File: src/rtl/regfile_mp_pkg.sv
// regfile_mp_pkg: shared defaults and reset polarity for the multi-port register file
package regfile_mp_pkg;
  localparam logic RST_ENABLE = 1'b0;
  localparam int   REG_BUS_W  = 32;
  localparam int   REG_NUM    = 32;
  localparam int   REG_ADDR_W = $clog2(REG_NUM);
endpackage

File: src/rtl/regfile_scoreboard.sv
// regfile_scoreboard: per-register busy bits (issue sets, write-back clears, flush clears all)
//   clk, rst_n        : clock, synchronous active-low reset
//   rs_addr_i/valid   : read ports looked up against the busy bits
//   rd_addr_i, wr_en_i: write-back ports (wr_en_i already masked by reset)
//   iss_addr_i/valid  : destination reservation from id
//   flush_i           : clears every busy bit
//   rs_busy_o         : per read port, source still has an outstanding producer
module regfile_scoreboard import regfile_mp_pkg::*; #(
  parameter int NUM_REGS = REG_NUM,
  parameter int ADDR_W   = $clog2(NUM_REGS),
  parameter int NUM_RD   = 2,
  parameter int NUM_WR   = 1,
  parameter int BYPASS   = 1
) (
  input  logic                     clk,
  input  logic                     rst_n,
  input  logic [NUM_RD*ADDR_W-1:0] rs_addr_i,
  input  logic [NUM_RD-1:0]        rs_req_rd_valid_i,
  input  logic [NUM_WR*ADDR_W-1:0] rd_addr_i,
  input  logic [NUM_WR-1:0]        wr_en_i,
  input  logic [ADDR_W-1:0]        iss_addr_i,
  input  logic                     iss_valid_i,
  input  logic                     flush_i,
  output logic [NUM_RD-1:0]        rs_busy_o
);
  logic [NUM_REGS-1:0] r_busy, w_busy_nxt, w_wr_hit;
  always_comb begin
    w_wr_hit = '0;
    for (int j = 0; j < NUM_WR; j++)
      if (wr_en_i[j]) w_wr_hit[rd_addr_i[j*ADDR_W +: ADDR_W]] = 1'b1;
    w_busy_nxt = r_busy & ~w_wr_hit;
    // issue applied after the clear so a same-cycle issue wins over write-back
    if (iss_valid_i) w_busy_nxt[iss_addr_i] = 1'b1;
    w_busy_nxt[0] = 1'b0;
    if (flush_i) w_busy_nxt = '0;
  end
  always_ff @(posedge clk)
    r_busy <= (rst_n == RST_ENABLE) ? '0 : w_busy_nxt;
  for (genvar k = 0; k < NUM_RD; k++) begin : g_rd
    logic [ADDR_W-1:0] w_a;
    assign w_a = rs_addr_i[k*ADDR_W +: ADDR_W];
    assign rs_busy_o[k] = r_busy[w_a] & rs_req_rd_valid_i[k] & ~((BYPASS != 0) & w_wr_hit[w_a]);
  end
endmodule

File: src/rtl/regfile_mp.sv
// regfile_mp: multi-port integer register file with x0 hardwired, write bypass and busy scoreboard
//   clk, rst_n                         : clock, synchronous active-low reset
//   rs_addr_i, rs_req_rd_valid_i       : read ports (combinational, zero latency)
//   rs_reg_data_o, rs_busy_o           : read data and scoreboard hit per read port
//   rd_addr_i, rd_data_i, rd_req_wr_valid_i : write ports, highest index wins on conflict
//   iss_addr_i, iss_valid_i, flush_i   : busy reservation and pipeline flush
module regfile_mp import regfile_mp_pkg::*; #(
  parameter int DATA_W   = REG_BUS_W,
  parameter int NUM_REGS = REG_NUM,
  parameter int ADDR_W   = $clog2(NUM_REGS),
  parameter int NUM_RD   = 2,
  parameter int NUM_WR   = 1,
  parameter int BYPASS   = 1
) (
  input  logic                     clk,
  input  logic                     rst_n,
  input  logic [NUM_RD*ADDR_W-1:0] rs_addr_i,
  input  logic [NUM_RD-1:0]        rs_req_rd_valid_i,
  output logic [NUM_RD*DATA_W-1:0] rs_reg_data_o,
  output logic [NUM_RD-1:0]        rs_busy_o,
  input  logic [NUM_WR*ADDR_W-1:0] rd_addr_i,
  input  logic [NUM_WR*DATA_W-1:0] rd_data_i,
  input  logic [NUM_WR-1:0]        rd_req_wr_valid_i,
  input  logic [ADDR_W-1:0]        iss_addr_i,
  input  logic                     iss_valid_i,
  input  logic                     flush_i
);
  logic [DATA_W-1:0] r_regs [NUM_REGS];
  logic [NUM_WR-1:0] w_wr_en;
  // writes in a reset cycle are discarded, so they must not be forwarded either
  assign w_wr_en = rd_req_wr_valid_i & {NUM_WR{rst_n != RST_ENABLE}};
  always_ff @(posedge clk)
    if (rst_n == RST_ENABLE) r_regs <= '{default: '0};
    else
      for (int j = 0; j < NUM_WR; j++)
        if (w_wr_en[j] && rd_addr_i[j*ADDR_W +: ADDR_W] != '0)
          r_regs[rd_addr_i[j*ADDR_W +: ADDR_W]] <= rd_data_i[j*DATA_W +: DATA_W];
  for (genvar k = 0; k < NUM_RD; k++) begin : g_rd
    logic [ADDR_W-1:0] w_a;
    logic [DATA_W-1:0] w_d;
    assign w_a = rs_addr_i[k*ADDR_W +: ADDR_W];
    always_comb begin
      w_d = r_regs[w_a];
      for (int j = 0; j < NUM_WR; j++)
        if (BYPASS != 0 && w_wr_en[j] && rd_addr_i[j*ADDR_W +: ADDR_W] == w_a)
          w_d = rd_data_i[j*DATA_W +: DATA_W];
    end
    assign rs_reg_data_o[k*DATA_W +: DATA_W] = (rs_req_rd_valid_i[k] && w_a != '0) ? w_d : '0;
  end
  regfile_scoreboard #(
    .NUM_REGS(NUM_REGS), .ADDR_W(ADDR_W), .NUM_RD(NUM_RD), .NUM_WR(NUM_WR), .BYPASS(BYPASS)
  ) u_sb (
    .clk               (clk),
    .rst_n             (rst_n),
    .rs_addr_i         (rs_addr_i),
    .rs_req_rd_valid_i (rs_req_rd_valid_i),
    .rd_addr_i         (rd_addr_i),
    .wr_en_i           (w_wr_en),
    .iss_addr_i        (iss_addr_i),
    .iss_valid_i       (iss_valid_i),
    .flush_i           (flush_i),
    .rs_busy_o         (rs_busy_o)
  );
endmodule
File: config.mk
export PLATFORM = asap7
export DESIGN_NAME = regfile_mp
export DESIGN_NICKNAME = d
export VERILOG_FILES = /design/src/rtl/regfile_mp_pkg.sv /design/src/rtl/regfile_scoreboard.sv /design/src/rtl/regfile_mp.sv
export SDC_FILE = /design/constraint.sdc
export NUM_CORES = 2
export LEC_CHECK = 0
export BUFFER_PORTS_ARGS = -buffer_cell BUFx4_ASAP7_75t_R
export CAP_MARGIN = 20
export CORE_MARGIN = 1.5
export CORE_UTILIZATION = 44
export CORNER = BC
export CTS_CLUSTER_SIZE = 28
export DETAILED_ROUTE_END_ITERATION = 10
export SETUP_SLACK_MARGIN = 2.0
export SYNTH_ARGS = -nofsm -noshare
export SYNTH_HDL_FRONTEND = slang
export SYNTH_SLANG_ARGS = --single-unit
File: constraint.sdc
# times in ps, capacitances in fF
create_clock -name clk -period 274 [get_ports clk]
set_input_delay 27.4 -clock clk [delete_from_list [all_inputs] [get_ports clk]]
set_output_delay 27.4 -clock clk [all_outputs]
set_load 1 [all_outputs]
---- Word-level counts from Yosys, hierarchy flattened ----
Index checks and enable logic that the tools add are counted.
storage, ports and cells
  register bits ........................... 1056
  input bits .............................. 59
  output and inout port bits .............. 66
  word-level logic and storage cells ...... 99
operators by class
  $lt $le $gt $ge ......................... 10
  eq/ne operators ......................... 2
  multiplexer cells ....................... 27
  bitwise gates (word level) .............. 14
  reductions and logical operators ........ 12
operator list
  kind                number
  $bwmux 1024         1
  $mux 32             11
  $bmux 32 s5         2
  $demux 32 s5        1
  $and 32x32->32      1
  $not 32->32         1
  $or 32x32->32       1
  $lt 5x6->1 const B  4
  $bmux 1 s5          4
  $ge 6x6->1 const B  3
  $not 5->6           3
  $reduce_bool 5->1   3
  $demux 1 s5         2
  $eq 5x5->1          2
  $ge 5x1->1 const B  2
  $logic_and 1x1->1   8
  $lt 6x1->1 const B  1
  $mux 1              6
  $and 1x1->1         5
  $not 1->1           3
  $reduce_or 2->1     1

---- Logic depth before layout (Yosys ltp) ----
  depth after elaboration ................. 9
  depth in mapped cells ................... 10
  depth with buffers taken out ............ 6

---- Modules after synthesis ----
Synthesis repeated with hierarchy kept, for this count alone.
unflattened totals
  cell total of the unflattened synthesis .. 7488
  area, all modules ....................... 908.786 sq um
modules (own cells, without submodules)
  module              instances  cells each  area each (sq um)  sequential area each (sq um)
  regfile_mp          1          7152        871.797            289.267
  regfile_scoreboard  1          336         36.989             9.040

---- Worst setup path before layout ----
No wires, ideal clock.
  path type ............................... input to output
  from .................................... in rs_addr_i[5]
  to ...................................... out rs_reg_data_o[52]
  arrival ................................. 198.0 ps
  required time ........................... 246.6 ps
  setup slack ............................. 48.6 ps
  cell stages on the path ................. 9
  path buffers ............................ 5
  cell sequence ........................... BUFx6f > BUFx12f > BUFx12f > BUFx6f > BUFx2 > OA211x2 > OR5x1 > AO21x1 > OA21x2
between the ends
  word-level cells in the longest chain between the ends .. 6
  elaborated cells on any way between the ends .. 10
  those cells by class .................... eq/ne: 1; mux: 5; bitwise: 1; reduce/logical: 3
ends and longest elaborated chain
  what                                         line              text
  start, declared                              regfile_mp.sv:17  input logic [NUM_RD*ADDR_W-1:0] rs_addr_i,
  $not 5->6 (implied by the code)              regfile_mp.sv:43  w_d = r_regs[w_a];
  $bmux 32 s5                                  regfile_mp.sv:43
  $mux 32 (implied by the code) (2 in series)  regfile_mp.sv:43
  $mux 32                                      regfile_mp.sv:45  if (BYPASS != 0 && w_wr_en[j] && rd_addr_i[j*ADDR_W +: ADDR_W] == w_a)
  $mux 32 *                                    regfile_mp.sv:48  assign rs_reg_data_o[k*DATA_W +: DATA_W] = (rs_req_rd_valid_i[k] && w_a != '0) ? w_d : '0;
  end, declared                                regfile_mp.sv:19  output logic [NUM_RD*DATA_W-1:0] rs_reg_data_o,
Mark *: on every way between the ends. The rest lies on a longest branch, timed or not. The select of a mux whose other input is x is not followed.

---- Worst setup path in the final report ----
  from .................................... reg r_regs[672] (netlist bit)
  to ...................................... out rs_reg_data_o[32]
between the ends
  word-level cells in the longest chain between the ends .. 5
ends and longest elaborated chain
  what                                         line              text
  start, declared                              regfile_mp.sv:28  logic [DATA_W-1:0] r_regs [NUM_REGS];
  start signal, assigned by index              regfile_mp.sv:37  r_regs[rd_addr_i[j*ADDR_W +: ADDR_W]] <= rd_data_i[j*DATA_W +: DATA_W];
  $bmux 32 s5                                  regfile_mp.sv:43
  $mux 32 (implied by the code) (2 in series)  regfile_mp.sv:43
  $mux 32                                      regfile_mp.sv:45
  $mux 32                                      regfile_mp.sv:48
No other way between the ends. The select of a mux whose other input is x is not followed.

==> results_dict.tcl <==
set metrics [dict create \
    total_power_mw 13.7 \
    area_growth_pct 10.4 \
    max_freq_ghz 3.13 \
    p_sw_mw 3.57 \
    crit_arrival_ps 292 \
    maxCapViolCount 0 \
    vias_per_cell 10.1 \
    path_clk_slew_ps 16 \
    grt_usage_pct 17.8 \
    synth_nets 7518 \
    drt-total-wl_mm 36.4 \
    fin_skew_ps 0 \
    synth.area.top_cells "DFFHQNx1, OA211x2, NAND2x1, AO21x1, BUFx2" \
    fp.dieH_um 48.2 \
    wl_per_cell_um 4.44 \
    worstSetupStartpointType "flop" \
    drt-m2-wl_mm 11.5 \
    core_mm2 0.00204 \
    rows 167 \
    setup_viol 66 \
    antenna_cells 0 \
    worstSkewPairLatency_ps 82 \
    maxSlewViolCount 0 \
    grt_pass1_vias 66209 \
    synth_common_cells "OA211x2, NAND2x1, DFFHQNx1, BUFx2, AO21x1" \
    htreeDepth 2 \
    wl_m3_mm 16.7 \
    initial_core_util_pct 44.2 \
    cts_buffers 56 \
    peakVddDrop_v 0.00765 \
    clock_tree.root_cell "BUFx16f" \
    synthFlopType "DFFHQNx1" \
    grt_pass1_wl_mm 48.7 \
    cp.required_ps 247 \
    async_flop_share_pct 0 \
    hp-class "input port to flop" \
    ys_types 43 \
    io_buffers 124 \
    num_vias 83127 \
    fp.dieW_um 48.2 \
    pre_cts_ws_ps -29.6 \
    rsz0062_at_grt "true" \
    violations "setup timing" \
    netlist_instances 7459 \
    fin_ws_ps -45.9 \
    combinationalPowerShare_pct 17.5 \
    ant_nets 0 \
    p_leak_nw 741 \
    overflow 0 \
    nFillCells 10459 \
    synth_area_leader_cell "DFFHQNx1" \
    dp_hpwl_mm 24.2 \
    drtIter0Drc 2827 \
    wl_m4_mm 6.77 \
    synth.most_common_cell "OA211x2" \
    dieArea_mm2 0.00233 \
    drcViolationCount 0 \
    first_pass_iters 6 \
    hold_violations 0 \
    ys_ff_latch 1023 \
    timing.final.crit_share_pct 117 \
    clockBufferDepth 3 \
    cts_tree "built" \
    cts_sinks 1023 \
    max-slew-margin-rel_pct 7.86 \
    outcome "complete, but fails checks" \
    synth_top_area_share_pct 33.1 \
    p_sw_share_pct 26.0 \
    worst_pin_slew_ps 295 \
    syn_avg_cell_area_um2 0.121 \
    min_period_ps 320 \
    grt_max_degree 148 \
    gp_congestion 0.656 \
    boundaryPins 125 \
    p_seq_share_pct 41.7 \
    cp_max_fo 2 \
    critical_path_class "flop to output pin" \
    intPower_mw 10.2 \
    ys_seq_area_share_pct 33.1 \
    clkPwrFrac_pct 40.8 \
    ys_warn_count 1 \
    powerDensity_mw_per_mm2 13800 \
    cp-end-kind "output pin" \
    netlist_area_um2 901 \
    layout-drive-gt1-share_pct 44.7 \
    nets 7796 \
]
final timing paths:
kind / slack [ps] / to / depth (start not counted) / startpoint
setup / recovery: -46 / rs_reg_data_o[32] / 7 / r_regs[672]
hold / removal: 11 / u_sb.r_busy[17] / 6 / iss_addr_i[1]
setup reg to reg: 154 / r_regs[153] / 5 / r_regs[153]
hold reg to reg: 47 / u_sb.r_busy[8] / 2 / u_sb.r_busy[8]
layer usage:
metal	share of wire, %	vias to the layer above	GRT usage [%]
M1	-	27198	-
M2	32	46108	39.6
M3	46	8850	34.8
M4	19	914	9.01
M5	3.7	55	4.02
M6	0.19	2	0
M7	0	-	0
registers in the layout (all words and copies together), names as in the netlist:
name and count:
r_regs 992, u_sb.r_busy 31
area by class of cell:
class                      count  area [µm²]  share of cell area (%)
multi-input combinational   4956         508                    51.1
sequential                  1023         298                    30.0
timing repair buffer        1089         116                    11.7
clock buffer                  93        31.2                    3.13
inverter                     611        27.0                    2.71
tap                          418        12.2                    1.23
clock inverter                11       0.860                  0.0865
cells by family after synthesis:
| family | share of synthesized area, % |
|---|---|
| AOI/OAI and AO/OA | 35.9 |
| and+or+nand+nor | 20.3 |
| buffers and inverters | 10.5 |
| DFF | 33.1 |
| xor gates and xnor gates | 0.107 |
layout by cell type (no fill, tap or decap), drive strengths merged, types with 32 or more instances in the layout:
cell type  netlist  layout
OR3            321     321
NOR2            95      95
BUF            869    1182
NAND2         1164    1164
DFFHQN        1023    1023
OR2             66      66
AOI22           52      52
AO21           701     701
AO221          109     109
AO32            41      41
INV            611     622
AND3            90      90
AND2           250     250
OA211         1621    1621
OR4             32      32
OA21           206     206
worst max-delay path, cell delays in order (launching register included):
cell and delay, ps:
DFFHQNx1 41, INVx1 10, OA21x2 18, OA222x2 22
OA211x2 28, OR4x1 32, OA211x2 37, BUFx6f 17
power groups by stage:
stage	Sequential (mW)	Clock [mW]	Combinational (mW)
CTS	5.73	5.57	2.32
detailed placement	5.91	0	2.24
global route	5.71	5.73	2.43
global placement	5.91	0	2.23
floorplan	5.91	0	1.60
finish	5.72	5.60	2.41
through the flow:
stage / util, % / setup TNS [ps] / cells / hold slack (ps) / cell area [µm²]
detailed placement: 45.8 / -1376 / 7816 / 46.0 / 934
global placement: 45.8 / -1705 / 7816 / 45.7 / 934
CTS: 48.4 / -2549 / 8150 / 0.00931 / 987
global route: 48.8 / -2310 / 8201 / 7.47 / 994
finish: 48.8 / -1983 / 8201 / 11.2 / 994
floorplan: - / 0 / 7459 / 33.2 / 901
repair_timing:
item,in CTS,in global routing
pin swaps,355,143
resized for setup,132,46
setup buffers,130,48
hold buffers,100,0
hold endpoints to repair,758,0
endpoints found under the setup margin,66,66
cloned,0,2
(Power assumes the default switching activity.)
